File: src/rtl/pipe_stall_regs_if.sv
// Pipeline register bus for pipe_stall_regs: the stall request and the next-stage
// inputs go in, and the PC, F/D and D/E register contents and the stall statistics
// come out. The master drives the inputs and the slave (the register block) drives
// the outputs.
interface pipe_stall_regs_if #(
    parameter int unsigned CNT_W = 32
);
    logic             stall;
    logic [31:0]      npc;
    logic [31:0]      F_instr;
    logic [31:0]      D_rs_data;
    logic [31:0]      D_rt_data;
    logic [31:0]      D_ext;

    logic [31:0]      F_pc;
    logic [31:0]      D_instr;
    logic [31:0]      D_pc;
    logic [31:0]      E_instr;
    logic [31:0]      E_pc;
    logic [31:0]      E_rs_data;
    logic [31:0]      E_rt_data;
    logic [31:0]      E_ext;
    logic             E_bubble;
    logic [CNT_W-1:0] stall_cnt;
    logic             stall_err;

    modport master (
        output stall, npc, F_instr, D_rs_data, D_rt_data, D_ext,
        input  F_pc, D_instr, D_pc, E_instr, E_pc, E_rs_data, E_rt_data, E_ext,
        input  E_bubble, stall_cnt, stall_err
    );

    modport slave (
        input  stall, npc, F_instr, D_rs_data, D_rt_data, D_ext,
        output F_pc, D_instr, D_pc, E_instr, E_pc, E_rs_data, E_rt_data, E_ext,
        output E_bubble, stall_cnt, stall_err
    );
endinterface

File: src/rtl/pipe_stall_regs.sv
// PC, F/D and D/E pipeline registers with stall handling. A stall request freezes
// the PC and F/D and puts a nop bubble into D/E. The block also counts stalled
// cycles (saturating) and sets a sticky flag when a stall run is longer than
// MAX_STALL_RUN.
module pipe_stall_regs #(
    parameter logic [31:0] PC_RESET      = 32'h0000_3000,
    parameter int unsigned MAX_STALL_RUN = 2,
    parameter int unsigned CNT_W         = 32
) (
    input logic              clk,
    input logic              reset,
    pipe_stall_regs_if.slave bus
);
    // The run counter must be able to hold MAX_STALL_RUN + 1.
    localparam int unsigned RUN_W = $clog2(MAX_STALL_RUN + 2);
    localparam logic [RUN_W-1:0] RunLimit = RUN_W'(MAX_STALL_RUN);
    localparam logic [RUN_W-1:0] RunSat   = RUN_W'(MAX_STALL_RUN + 1);

    logic [31:0]      f_pc_q, f_pc_d;
    logic [31:0]      d_instr_q, d_instr_d;
    logic [31:0]      d_pc_q, d_pc_d;
    logic [31:0]      e_instr_q, e_instr_d;
    logic [31:0]      e_pc_q, e_pc_d;
    logic [31:0]      e_rs_data_q, e_rs_data_d;
    logic [31:0]      e_rt_data_q, e_rt_data_d;
    logic [31:0]      e_ext_q, e_ext_d;
    logic             e_bubble_q, e_bubble_d;
    logic [CNT_W-1:0] stall_cnt_q, stall_cnt_d;
    logic             stall_err_q, stall_err_d;
    logic [RUN_W-1:0] run_q, run_d;

    // Next-state for the pipeline registers: advance normally, or freeze and insert a bubble.
    always_comb begin
        f_pc_d      = f_pc_q;
        d_instr_d   = d_instr_q;
        d_pc_d      = d_pc_q;
        e_instr_d   = '0;
        e_pc_d      = d_pc_q;  // a bubble keeps the stalled PC so debug traces still show it
        e_rs_data_d = '0;
        e_rt_data_d = '0;
        e_ext_d     = '0;
        e_bubble_d  = 1'b1;
        if (!bus.stall) begin
            f_pc_d      = bus.npc;
            d_instr_d   = bus.F_instr;
            d_pc_d      = f_pc_q;
            e_instr_d   = d_instr_q;
            e_rs_data_d = bus.D_rs_data;
            e_rt_data_d = bus.D_rt_data;
            e_ext_d     = bus.D_ext;
            e_bubble_d  = 1'b0;
        end
    end

    // Next-state for the stall statistics, the run-length counter and the sticky error flag.
    always_comb begin
        stall_cnt_d = stall_cnt_q;
        stall_err_d = stall_err_q;
        run_d       = '0;
        if (bus.stall) begin
            if (stall_cnt_q != {CNT_W{1'b1}}) begin
                stall_cnt_d = stall_cnt_q + CNT_W'(1);
            end
            run_d = (run_q == RunSat) ? run_q : run_q + RUN_W'(1);
            if (run_q == RunLimit) begin
                stall_err_d = 1'b1;
            end
        end
    end

    // State registers with asynchronous active-high reset.
    always_ff @(posedge clk or posedge reset) begin
        if (reset) begin
            f_pc_q      <= PC_RESET;
            d_instr_q   <= '0;
            d_pc_q      <= '0;
            e_instr_q   <= '0;
            e_pc_q      <= '0;
            e_rs_data_q <= '0;
            e_rt_data_q <= '0;
            e_ext_q     <= '0;
            e_bubble_q  <= 1'b0;
            stall_cnt_q <= '0;
            stall_err_q <= 1'b0;
            run_q       <= '0;
        end else begin
            f_pc_q      <= f_pc_d;
            d_instr_q   <= d_instr_d;
            d_pc_q      <= d_pc_d;
            e_instr_q   <= e_instr_d;
            e_pc_q      <= e_pc_d;
            e_rs_data_q <= e_rs_data_d;
            e_rt_data_q <= e_rt_data_d;
            e_ext_q     <= e_ext_d;
            e_bubble_q  <= e_bubble_d;
            stall_cnt_q <= stall_cnt_d;
            stall_err_q <= stall_err_d;
            run_q       <= run_d;
        end
    end

    // Register outputs onto the bus.
    always_comb begin
        bus.F_pc      = f_pc_q;
        bus.D_instr   = d_instr_q;
        bus.D_pc      = d_pc_q;
        bus.E_instr   = e_instr_q;
        bus.E_pc      = e_pc_q;
        bus.E_rs_data = e_rs_data_q;
        bus.E_rt_data = e_rt_data_q;
        bus.E_ext     = e_ext_q;
        bus.E_bubble  = e_bubble_q;
        bus.stall_cnt = stall_cnt_q;
        bus.stall_err = stall_err_q;
    end
endmodule
File: src/flat_wrapper.sv
// flat-port wrapper written by rule: the top's interface ports become plain ports
module pipe_stall_regs_flat 
#(
    parameter logic [31:0] PC_RESET      = 32'h0000_3000,
    parameter int unsigned MAX_STALL_RUN = 2,
    parameter int unsigned CNT_W         = 32
)
  (clk, reset, bus_stall, bus_npc, bus_F_instr, bus_D_rs_data, bus_D_rt_data, bus_D_ext, bus_F_pc, bus_D_instr, bus_D_pc, bus_E_instr, bus_E_pc, bus_E_rs_data, bus_E_rt_data, bus_E_ext, bus_E_bubble, bus_stall_cnt, bus_stall_err);
  pipe_stall_regs_if #(.CNT_W(CNT_W)) bus_i ();
  input logic clk;
  input logic reset;
  input wire logic [$bits(bus_i.stall)-1:0] bus_stall;
  input wire logic [$bits(bus_i.npc)-1:0] bus_npc;
  input wire logic [$bits(bus_i.F_instr)-1:0] bus_F_instr;
  input wire logic [$bits(bus_i.D_rs_data)-1:0] bus_D_rs_data;
  input wire logic [$bits(bus_i.D_rt_data)-1:0] bus_D_rt_data;
  input wire logic [$bits(bus_i.D_ext)-1:0] bus_D_ext;
  output wire logic [$bits(bus_i.F_pc)-1:0] bus_F_pc;
  output wire logic [$bits(bus_i.D_instr)-1:0] bus_D_instr;
  output wire logic [$bits(bus_i.D_pc)-1:0] bus_D_pc;
  output wire logic [$bits(bus_i.E_instr)-1:0] bus_E_instr;
  output wire logic [$bits(bus_i.E_pc)-1:0] bus_E_pc;
  output wire logic [$bits(bus_i.E_rs_data)-1:0] bus_E_rs_data;
  output wire logic [$bits(bus_i.E_rt_data)-1:0] bus_E_rt_data;
  output wire logic [$bits(bus_i.E_ext)-1:0] bus_E_ext;
  output wire logic [$bits(bus_i.E_bubble)-1:0] bus_E_bubble;
  output wire logic [$bits(bus_i.stall_cnt)-1:0] bus_stall_cnt;
  output wire logic [$bits(bus_i.stall_err)-1:0] bus_stall_err;
  assign bus_i.stall = bus_stall;
  assign bus_i.npc = bus_npc;
  assign bus_i.F_instr = bus_F_instr;
  assign bus_i.D_rs_data = bus_D_rs_data;
  assign bus_i.D_rt_data = bus_D_rt_data;
  assign bus_i.D_ext = bus_D_ext;
  assign bus_F_pc = bus_i.F_pc;
  assign bus_D_instr = bus_i.D_instr;
  assign bus_D_pc = bus_i.D_pc;
  assign bus_E_instr = bus_i.E_instr;
  assign bus_E_pc = bus_i.E_pc;
  assign bus_E_rs_data = bus_i.E_rs_data;
  assign bus_E_rt_data = bus_i.E_rt_data;
  assign bus_E_ext = bus_i.E_ext;
  assign bus_E_bubble = bus_i.E_bubble;
  assign bus_stall_cnt = bus_i.stall_cnt;
  assign bus_stall_err = bus_i.stall_err;
  pipe_stall_regs #(.PC_RESET(PC_RESET), .MAX_STALL_RUN(MAX_STALL_RUN), .CNT_W(CNT_W)) u_core (.clk(clk), .reset(reset), .bus(bus_i));
endmodule
File: config.mk
export PLATFORM = ihp-sg13g2
export DESIGN_NAME = pipe_stall_regs_flat
export DESIGN_NICKNAME = d
export VERILOG_FILES = /design/src/rtl/pipe_stall_regs_if.sv /design/src/rtl/pipe_stall_regs.sv /design/src/flat_wrapper.sv
export SDC_FILE = /design/constraint.sdc
export NUM_CORES = 1
export LEC_CHECK = 0
export BUFFER_PORTS_ARGS = -buffer_cell sg13g2_buf_2
export CORE_MARGIN = 25
export CORE_UTILIZATION = 37
export CTS_CLUSTER_SIZE = 6
export DETAILED_ROUTE_END_ITERATION = 12
export PLACE_DENSITY = 0.63
export RECOVER_POWER = 50
export SLEW_MARGIN = 20
export SYNTH_ARGS = -nofsm -noshare
export SYNTH_HDL_FRONTEND = slang
export SYNTH_SLANG_ARGS = --single-unit
File: constraint.sdc
create_clock -name clk -period 7.6 [get_ports clk]
set_input_delay 0.76 -clock clk [delete_from_list [all_inputs] [get_ports clk]]
set_output_delay 0.76 -clock clk [all_outputs]
set_load 0.02 [all_outputs]
==> out/qor.txt, run 1 <==
Sequential share of power = 53.5%
Net Sw Frac = 17.5%
Detailed-placement wirelength estimate = 38.8 mm
Initial antenna violation count = 0
Clk slew on worst S/H paths = 0.02 ns
Worst EP arrival = 2.23 ns
Detailed Routing Iterations Pass 1 = 4
Critical path's slowest cell = buf_1
CTS Root Cell = buf_8
DRT iter0 DRCs = 326
Clock buffer depth = 3
CP Data Required Time = 7.74 ns
First-pass GRT wire length = 65.6 mm
Number of global-route vias before repair = 7429
GR Overflow Total = 0
ANT cells = 0
Syn nets = 847
Metal2 usage = 16.9%
Final ANT Viol Nets = 0
Row cnt = 59
Post-route cell area = 25600 µm²
Post-cts resize count = 0
Synth Area per Inst = 27.6 µm²
Bufs and invs on worst path = 8
Die ar. = 76100 µm²
Core area = 50200 µm²
Busiest grt layer = Metal2
DP Cell Count = 1188
Power, Total = 4.24 mW
Setup TNS = 0 ns
Synth Instances = 684
Cell variety after synth = 28
Fin crit share = 27.5%
Hold-fix buffers, CTS = 0
CP endpoint kind = async pin
Largest family of logic cells by synthesized area = simple AND/OR/NAND/NOR gates
CP delay by family, top = buffers and inverters
Die H = 276 µm
DRC = 0
Internal = 3.50 mW
Max Clk Rate = 479 MHz
CTS tree = done
Final hold vios = 0
Relative slew slack = 80.3%
Max Transition Viols Final = 0
XOR/XNOR share of the synthesized area = 1.61%
Commonest cells post-synth = 292 x dfrbpq_1, 131 x nor2b_1, 93 x mux2_1, 29 x buf_1
Critical Path Stages = 8
Synth top area cells = dfrbpq_1 76%, mux2_1 8.9%, nor2b_1 6.3%, buf_1 1.1%, xnor2_1 1.0%
Comb pwr share = 7.7%
Commonest register cell after synthesis = dfrbpq_1
Power Density = 166 nW/µm²
Area leader, netlist = dfrbpq_1
I/O pins = 453
Nets = 1411
Vias = 6807
Max-cap violations = 0
Area share of the largest cell type after synthesis = 75.8%
Post-route non-filler standard cell count = 1254
GPL Wtd Cong = 0.642
Startpoint Class = primary input
# clock sinks = 292
Final Setup Violations = 0
Setup Buffers After CTS = 0
Clock period minus worst slack = 2.09 ns
Grt Metal4 use = 0%
Slowest stage delay, CP = 0.24 ns
H-tree levels = 3
Most numerous cell in the Yosys netlist = dfrbpq_1
Clock power frac = 38.8%
Routed wire per std cell = 37.3 µm
Clk Latency, worst-skew pair = 0.33 ns
Starting density of the core = 37.6%
Final Routed Wirelength = 46.8 mm
Hold path cells = 0
Synth warn = 1
Status = completed
Register area share after synthesis = 75.8%
Post-Syn Area = 18900 µm²
Drt via density = 5.43
Pin count of the biggest net entering global routing = 9
Well tap count = 0
Most Frequent Cell on Critical Path = buf_1
Total track usage = 7.81%
Post-synthesis mux area share = 8.94%
CP Max Fanout = 8
P&R area growth vs syn = 35.6%
Max-fanout violation count = 0
HP Class = flip-flop to flip-flop
Area fraction in compound gates after synthesis = 0.682%
Simple-Gate Fraction of Synth Area = 11.1%
Die Wd = 276 µm
Num CTS Buffers = 58
Placed cell areas = 23300 µm²
Switch Pwr = 0.743 mW
RSZ-0062 raised after global routing = false
Leakage = 1740 nW
Crit-path cells = buf_1 -> inv_1 -> buf_1 -> buf_1 -> buf_1 -> buf_1 -> buf_1 -> buf_1
Worst-margin pin slew = 0.493 ns
Number of port buffers = 452
Setup Skew = 0.0102 ns
Yosys reg bits = 292
Metal3 GRT Util = 14.5%
Share of cells above drive strength 1 = 21.4%
Worst VDD drop = 0.00197 V
Critical path type = primary input to async pin
Worst-case reg-to-reg path depth = 5
per-stage QoR:
step / util (%) / setup slack (ns) / hold slack [ns]
floorplan: - / 1.71 / 0.250
global placement: 46.4 / 5.17 / 0.206
detailed placement: 46.4 / 5.11 / 0.210
CTS: 51.9 / 5.46 / 0.220
global route: 51.0 / 5.31 / 0.219
finish: 51.0 / 5.51 / 0.217
worst register-to-register path: stages, from the launching register on:
cell and delay (ns):
dfrbpq_1 0.23, and4_1 0.25, and4_1 0.19, nand4_1 0.43
nor3_1 0.20, xor2_1 0.15
logic make-up (layout without fill, tap and decap cells):
logic type,Yosys count,count (layout)
AOI/OAI and AO/OA,14,14
xor gates and xnor gates,21,21
DFF,292,292
and+or+nand+nor,220,220
muxes,93,93
buffers and inverters,44,614
metal layers:
layer   vias up  part of all wire, %  routed length (µm)
Metal1     3650                    -                   -
Metal2     3139                   48               22500
Metal3       18                   52               24200
Metal4        0                 0.10                  47
Metal5        -                    0                   0
placed cells by master, fill, tap and decap left out, drive strengths merged:
cell type	Yosys	layout
nand3	13	13
nor2b	131	131
dfrbpq	292	292
nor3	7	7
o21ai	3	3
a22oi	1	1
and3	10	10
or2	2	2
nand4	12	12
or4	1	1
mux2	93	93
a21oi	10	10
buf	35	604
and2	10	10
xnor2	13	13
nor2	9	9
and4	5	5
nor4	3	3
nand3b	1	1
nand2	9	9
xor2	8	8
nand2b	7	7
inv	9	10
area by class of cell:
class,instances,area (µm²)
multi-input cells,348,4210
fillers,2727,24600
clock inverters,1,7.26
repair buffers,539,4270
inverters,9,49.0
clock buffers,65,2750
flip-flops and latches,292,14300
flip-flops by register name, summed over array words and instances (netlist names):
register,cells
u_core.bus.E_rt_data,32
u_core.bus.stall_err,1
u_core.run_q,2
u_core.bus.E_bubble,1
u_core.bus.E_instr,32
u_core.bus.E_ext,32
u_core.bus.E_rs_data,32
u_core.bus.stall_cnt,32
u_core.bus.D_instr,32
u_core.bus.E_pc,32
u_core.bus.D_pc,32
u_core.bus.F_pc,32
worst paths after layout:
kind,start,to,slack (ns)
setup / recovery,reset,u_core.bus.E_rt_data[26]$_DFF_PP0_,5.51
hold / removal,u_core.bus.D_pc[20]$_DFFE_PP0N_,u_core.bus.E_pc[20]$_DFF_PP0_,0.22
setup reg to reg,u_core.bus.stall_cnt[1]$_DFFE_PP0P_,u_core.bus.stall_cnt[26]$_DFFE_PP0P_,6.02
hold reg to reg,u_core.bus.D_pc[20]$_DFFE_PP0N_,u_core.bus.E_pc[20]$_DFF_PP0_,0.22
max in group clk,bus_stall,u_core.bus.D_instr[16]$_DFFE_PP0N_,5.51
min in group asynchronous,reset,u_core.bus.E_rt_data[12]$_DFF_PP0_,0.74
power groups by stage:
stage | clock, mW | sequential [mW] | combinational, mW
after floorplan | 0 | 2.39 | 0.0939
after global placement | 0 | 2.29 | 0.351
after detailed placement | 0 | 2.29 | 0.352
after CTS | 1.66 | 2.27 | 0.353
after global routing | 1.72 | 2.28 | 0.349
final | 1.65 | 2.27 | 0.325
No activity file was read; power rests on OpenSTA's default activity.
==> run 2, diff against run 1 <==
==> constraint.sdc (replaced) <==
create_clock -name clk -period 2.1 [get_ports clk]
set_input_delay 0.21 -clock clk [delete_from_list [all_inputs] [get_ports clk]]
set_output_delay 0.21 -clock clk [all_outputs]
set_load 0.02 [all_outputs]
==> out/qor.txt, run 2 (synthesis gave the netlist of run 1 again) <==
Status = completed
RSZ-0062 raised after global routing = false
Starting density of the core = 37.6% (unchanged)
Most Frequent Cell on Critical Path = nand4_1
Drt via density = 5.47 (+0.82%)
Detailed Routing Iterations Pass 1 = 5 (+1)
Final Routed Wirelength = 47.5 mm (+1.6%)
# clock sinks = 292 (unchanged)
ANT cells = 0 (unchanged)
Die Wd = 276 µm (unchanged)
CTS Root Cell = buf_8
Clk slew on worst S/H paths = 0.02 ns (about the same)
Critical path type = flip-flop to flip-flop
Max Clk Rate = 655 MHz
Worst VDD drop = 0.00782 V (+300%)
H-tree levels = 3 (unchanged)
Fin util = 52.1% (+1.1 points)
Metal3 GRT Util = 15.3% (+0.79 points)
CP delay by family, top = simple AND/OR/NAND/NOR gates
CP Data Required Time = 2.30 ns (-5.44 ns)
HP Class = primary input to flip-flop
First-pass GRT wire length = 66.6 mm (+1.5%)
Max-fanout violation count = 0 (unchanged)
CTS tree = done
Power, Total = 15.4 mW (+260%)
Critical path's slowest cell = nand4_1
Post-route cell area = 26200 µm² (+2.2%)
Final Setup Violations = 0 (unchanged)
Power Density = 590 nW/µm² (+260%)
Grt Metal4 use = 0% (unchanged)
CP Max Fanout = 6 (-2)
Slowest stage delay, CP = 0.30 ns (+0.06 ns)
Worst-margin pin slew = 0.351 ns (-0.142 ns)
Core area = 50200 µm² (unchanged)
Number of port buffers = 452 (unchanged)
I/O pins = 453 (unchanged)
Die ar. = 76100 µm² (unchanged)
Post-cts resize count = 0 (unchanged)
Well tap count = 0 (unchanged)
Detailed-placement wirelength estimate = 38.7 mm (about the same)
DRC = 0 (unchanged)
Total track usage = 7.94% (+0.12 points)
Vias = 6983 (+2.6%)
Pin count of the biggest net entering global routing = 9 (unchanged)
Hold_ws = 0.0329 ns (-0.184 ns)
Commonest non-fill, non-tap cell in the layout = buf_2
Setup Skew = 0.00865 ns (-0.00159 ns)
Final ANT Viol Nets = 0 (unchanged)
Setup Buffers After CTS = 0 (unchanged)
Row cnt = 59 (unchanged)
Crit-path cells = nand4_1 -> nor4_2 -> nand4_1 -> buf_1 -> nand4_1 -> xnor2_1
GPL Wtd Cong = 0.641 (-0.19%)
Clock buffer depth = 3 (unchanged)
Setup TNS = 0 ns (unchanged)
Routed wire per std cell = 37.3 µm (-0.15%)
Placed cell areas = 23400 µm² (+0.37%)
Initial antenna violation count = 0 (unchanged)
Number of global-route vias before repair = 7734 (+4.1%)
Worst EP arrival = 1.72 ns (-0.51 ns)
Die H = 276 µm (unchanged)
Clk Latency, worst-skew pair = 0.33 ns (about the same)
CP endpoint kind = flip-flop
P&R area growth vs syn = 38.5%
GR Overflow Total = 0 (unchanged)
Bufs and invs on worst path = 1 (-7)
Max Transition Viols Final = 0 (unchanged)
Num CTS Buffers = 58 (unchanged)
Commonest cells after routing, fill and taps aside = 352 x buf_2, 292 x dfrbpq_1, 197 x buf_1, 131 x nor2b_1, 93 x mux2_1
Final hold vios = 0 (unchanged)
Share of cells above drive strength 1 = 33.1% (+12 points)
Relative slew slack = 86.0% (+5.7 points)
Max-cap violations = 0 (unchanged)
Metal2 usage = 16.5% (-0.44 points)
Leakage = 1720 nW (-1.2%)
DRT iter0 DRCs = 272 (-17%)
Clock period minus worst slack = 1.53 ns
Startpoint Class = flip-flop
Busiest grt layer = Metal2
FF-to-FF setup slack = 0.57 ns (-5.45 ns)
Fin crit share = 72.8%
Nets = 1433 (+1.6%)
## run 2: worst paths after layout
path / to / startpoint / cells after the start
setup / recovery: u_core.bus.stall_cnt[4]$_DFFE_PP0P_ / u_core.bus.stall_cnt[20]$_DFFE_PP0P_ / 6
hold / removal: u_core.bus.E_rt_data[2]$_DFF_PP0_ / bus_D_rt_data[2] / 2
setup reg to reg: u_core.bus.stall_cnt[4]$_DFFE_PP0P_ / u_core.bus.stall_cnt[20]$_DFFE_PP0P_ / 6
hold reg to reg: u_core.bus.E_pc[19]$_DFF_PP0_ / u_core.bus.D_pc[19]$_DFFE_PP0N_ / 0
max in group asynchronous: u_core.bus.E_pc[19]$_DFF_PP0_ / reset / 5
min in group asynchronous: u_core.bus.D_pc[20]$_DFFE_PP0N_ / reset / 2
## run 2: per-stage QoR
stage | setup slack [ns] | std cells
floorplan | 0.407 | 684
global placement | 0.612 | 1198
detailed placement | 0.590 | 1198
CTS | 0.583 | 1264
global route | 0.397 | 1276
finish | 0.572 | 1276
## run 2: final cells by class
type / instances / area, µm²
fillers: 2701 / 24100
clock buffers: 65 / 2750
flip-flops and latches: 292 / 14300
repair buffers: 561 / 4820
clock inverters: 1 / 7.26
inverters: 9 / 49.0
multi-input cells: 348 / 4220
## run 2: worst register-to-register path: stages, from the launching register on
cell	delay (ns)
dfrbpq_1	0.23
nand4_1	0.30
nor4_2	0.23
nand4_1	0.28
buf_1	0.19
nand4_1	0.08
xnor2_1	0.09
## run 2: routing by layer
metal	routed length, µm	vias to the layer above
Metal5	0	-
Metal4	74	0
Metal3	25300	23
Metal2	22100	3255
Metal1	-	3705
## run 2: report_power, final
| group | internal [mW] | total [mW] | switching [mW] |
|---|---|---|---|
| Clock | 4.15 | 5.97 | 1.81 |
| Sequential | 8.04 | 8.23 | 0.189 |
| Combinational | 0.542 | 1.25 | 0.704 |
| Total | 12.7 | 15.4 | 2.70 |
## run 2: what timing repair did
action,in CTS,in global routing
hold endpoints to repair,0,12
setup endpoints to repair,0,0
hold buffers,0,12
==> run 3, diff against run 2 <==
==> constraint.sdc (replaced) <==
create_clock -name clk -period 1.45 [get_ports clk]
set_input_delay 0.145 -clock clk [delete_from_list [all_inputs] [get_ports clk]]
set_output_delay 0.145 -clock clk [all_outputs]
set_load 0.02 [all_outputs]
==> out/qor.txt, run 3 (synthesis gave the netlist of run 1 again) <==
Status = completed
Routed wire per std cell = 37.7 µm (+1.1%)
HP Class = primary input to flip-flop
Max Clk Rate = 764 MHz (+17%)
Power Density = 794 nW/µm² (+34%)
H-tree levels = 3 (unchanged)
Bufs and invs on worst path = 1 (unchanged)
Number of global-route vias before repair = 8517 (+10%)
Pin count of the biggest net entering global routing = 9 (unchanged)
Metal2 WL = 26.6 mm (+20%)
Max-cap violations = 0 (unchanged)
Final Setup Violations = 0 (unchanged)
Critical path type = flip-flop to flip-flop
Top Metal Used = Metal5
Nets = 1584 (+11%)
Commonest cells after routing, fill and taps aside = 404 x buf_2, 292 x dfrbpq_1, 159 x buf_1, 147 x dlygate4sd3_1, 131 x nor2b_1
Clk Latency, worst-skew pair = 0.33 ns (about the same)
Final hold vios = 0 (unchanged)
Worst-margin pin slew = 0.277 ns (-0.0746 ns)
Initial antenna violation count = 0 (unchanged)
Fin crit share = 90.2% (+17 points)
Well tap count = 0 (unchanged)
CTS Root Cell = buf_8
Max Transition Viols Final = 0 (unchanged)
Row cnt = 59 (unchanged)
Post-cts resize count = 0 (unchanged)
DRT iter0 DRCs = 317 (+17%)
CP delay by family, top = simple AND/OR/NAND/NOR gates
Die H = 276 µm (unchanged)
Drt via density = 5.54 (+1.2%)
Share of cells above drive strength 1 = 33.4% (+0.28 points)
Setup TNS = 0 ns (unchanged)
Relative slew slack = 89.0% (+3.0 points)
RSZ-0062 raised after global routing = false
Worst VDD drop = 0.0105 V (+34%)
Startpoint Class = flip-flop
Slowest stage delay, CP = 0.25 ns (-0.05 ns)
I/O pins = 453 (unchanged)
Max-fanout violation count = 0 (unchanged)
Vias = 7902 (+13%)
Die ar. = 76100 µm² (unchanged)
Clk slew on worst S/H paths = 0.02 ns (about the same)
Reg area = 14300 µm² (unchanged)
CP Data Required Time = 1.64 ns (-0.66 ns)
Fill cells = 2424 (-10%)
Detailed Routing Iterations Pass 1 = 4 (-1)
Num CTS Buffers = 58 (unchanged)
Final ANT Viol Nets = 0 (unchanged)
Number of port buffers = 452 (unchanged)
Final Routed Wirelength = 53.7 mm (+13%)
Core area = 50200 µm² (unchanged)
DRC = 0 (unchanged)
Clock period minus worst slack = 1.31 ns (-0.219 ns)
Crit-path cells = and4_1 -> and4_1 -> nand4_1 -> buf_1 -> nor2_1 -> xnor2_1
Die Wd = 276 µm (unchanged)
Critical path's slowest cell = and4_1
Setup Skew = 0.00974 ns (+0.00109 ns)
Most Frequent Cell on Critical Path = and4_1
ANT cells = 0 (unchanged)
Metal3 wire len = 26.7 mm (+5.4%)
Starting density of the core = 37.6% (unchanged)
CP Max Fanout = 7 (+1)
CTS tree = done
Worst EP arrival = 1.50 ns (-0.22 ns)
GR Overflow Total = 0 (unchanged)
GPL Wtd Cong = 0.644 (+0.45%)
CP endpoint kind = flip-flop
Commonest non-fill, non-tap cell in the layout = buf_2
Clock buffer depth = 3 (unchanged)
Power, Total = 22.7 mW (+47%)
First-pass GRT wire length = 74.8 mm (+12%)
Multi-input combinational cell area = 4220 µm² (unchanged)
Leakage = 1640 nW (-4.5%)
Routed wl Metal4 = 379 µm (+410%)
Total track usage = 8.84% (+0.91 points)
# clock sinks = 292 (unchanged)
Detailed-placement wirelength estimate = 39.3 mm (+1.4%)
P&R area growth vs syn = 51.4%
-- run 3: changes by cell type in the layout (fill, tap and decap cells not counted), sizes merged --
| cell | change |
|---|---|
| buf | +16 |
| dlygate4sd3 | +135 |
-- run 3: worst reg2reg max path, stage delays in order, from the launching register on --
cell,delay (ns)
dfrbpq_1,0.22
and4_1,0.25
and4_1,0.18
nand4_1,0.15
buf_1,0.17
nor2_1,0.10
xnor2_1,0.11
-- run 3: metal layers --
| metal | global-route usage [%] | vias up |
|---|---|---|
| Metal4 | 0.0729 | 2 |
| Metal3 | 15.7 | 71 |
| Metal2 | 20.0 | 3823 |
| Metal1 | - | 4006 |
| Metal5 | 0.0270 | - |
-- run 3: per-stage QoR --
step	instances	util [%]	setup slack [ns]	hold slack, ns	cell area (µm²)
floorplan	684	-	0.144	0.177	18900
global placement	1212	47.0	0.126	0.212	23600
detailed placement	1212	47.0	0.0890	0.208	23600
CTS	1417	57.0	0.0920	0.000240	28600
global route	1427	56.9	0.00951	-0.0154	28600
finish	1427	56.9	0.142	0.0156	28600
-- run 3: final cells by class --
class	instances	area share (%)
Timing Repair Buffer	712	25.4
Clock buffer	65	9.63
Clock inverter	1	0.0254
Inverter	9	0.171
Multi-Input combinational cell	348	14.8
Sequential cell	292	50.0
-- run 3: path summary, 6_finish.rpt --
kind / cells past startpoint / slack, ns / from / endpoint
worst max-delay path: 6 / 0.14 / u_core.bus.stall_cnt[3]$_DFFE_PP0P_ / u_core.bus.stall_cnt[22]$_DFFE_PP0P_
worst min-delay path: 2 / 0.02 / bus_F_instr[19] / u_core.bus.D_instr[19]$_DFFE_PP0N_
worst max register to register: 6 / 0.14 / u_core.bus.stall_cnt[3]$_DFFE_PP0P_ / u_core.bus.stall_cnt[22]$_DFFE_PP0P_
worst min register to register: 0 / 0.22 / u_core.bus.D_pc[30]$_DFFE_PP0N_ / u_core.bus.E_pc[30]$_DFF_PP0_
max in group asynchronous: 5 / 0.38 / reset / u_core.bus.E_instr[22]$_DFF_PP0_
min in group asynchronous: 2 / 0.27 / reset / u_core.bus.E_pc[13]$_DFF_PP0_
-- run 3: where the power goes --
group / internal [mW] / total (mW) / switching (mW)
Clock: 6.02 / 8.66 / 2.64
Combinational: 1.01 / 2.11 / 1.11
Sequential: 11.6 / 11.9 / 0.281
Total: 18.7 / 22.7 / 4.03
-- run 3: what timing repair did --
action,in CTS,in global routing
setup buffers,0,2
hold endpoints to repair,139,8
hold buffers,139,8
endpoints found under the setup margin,0,4
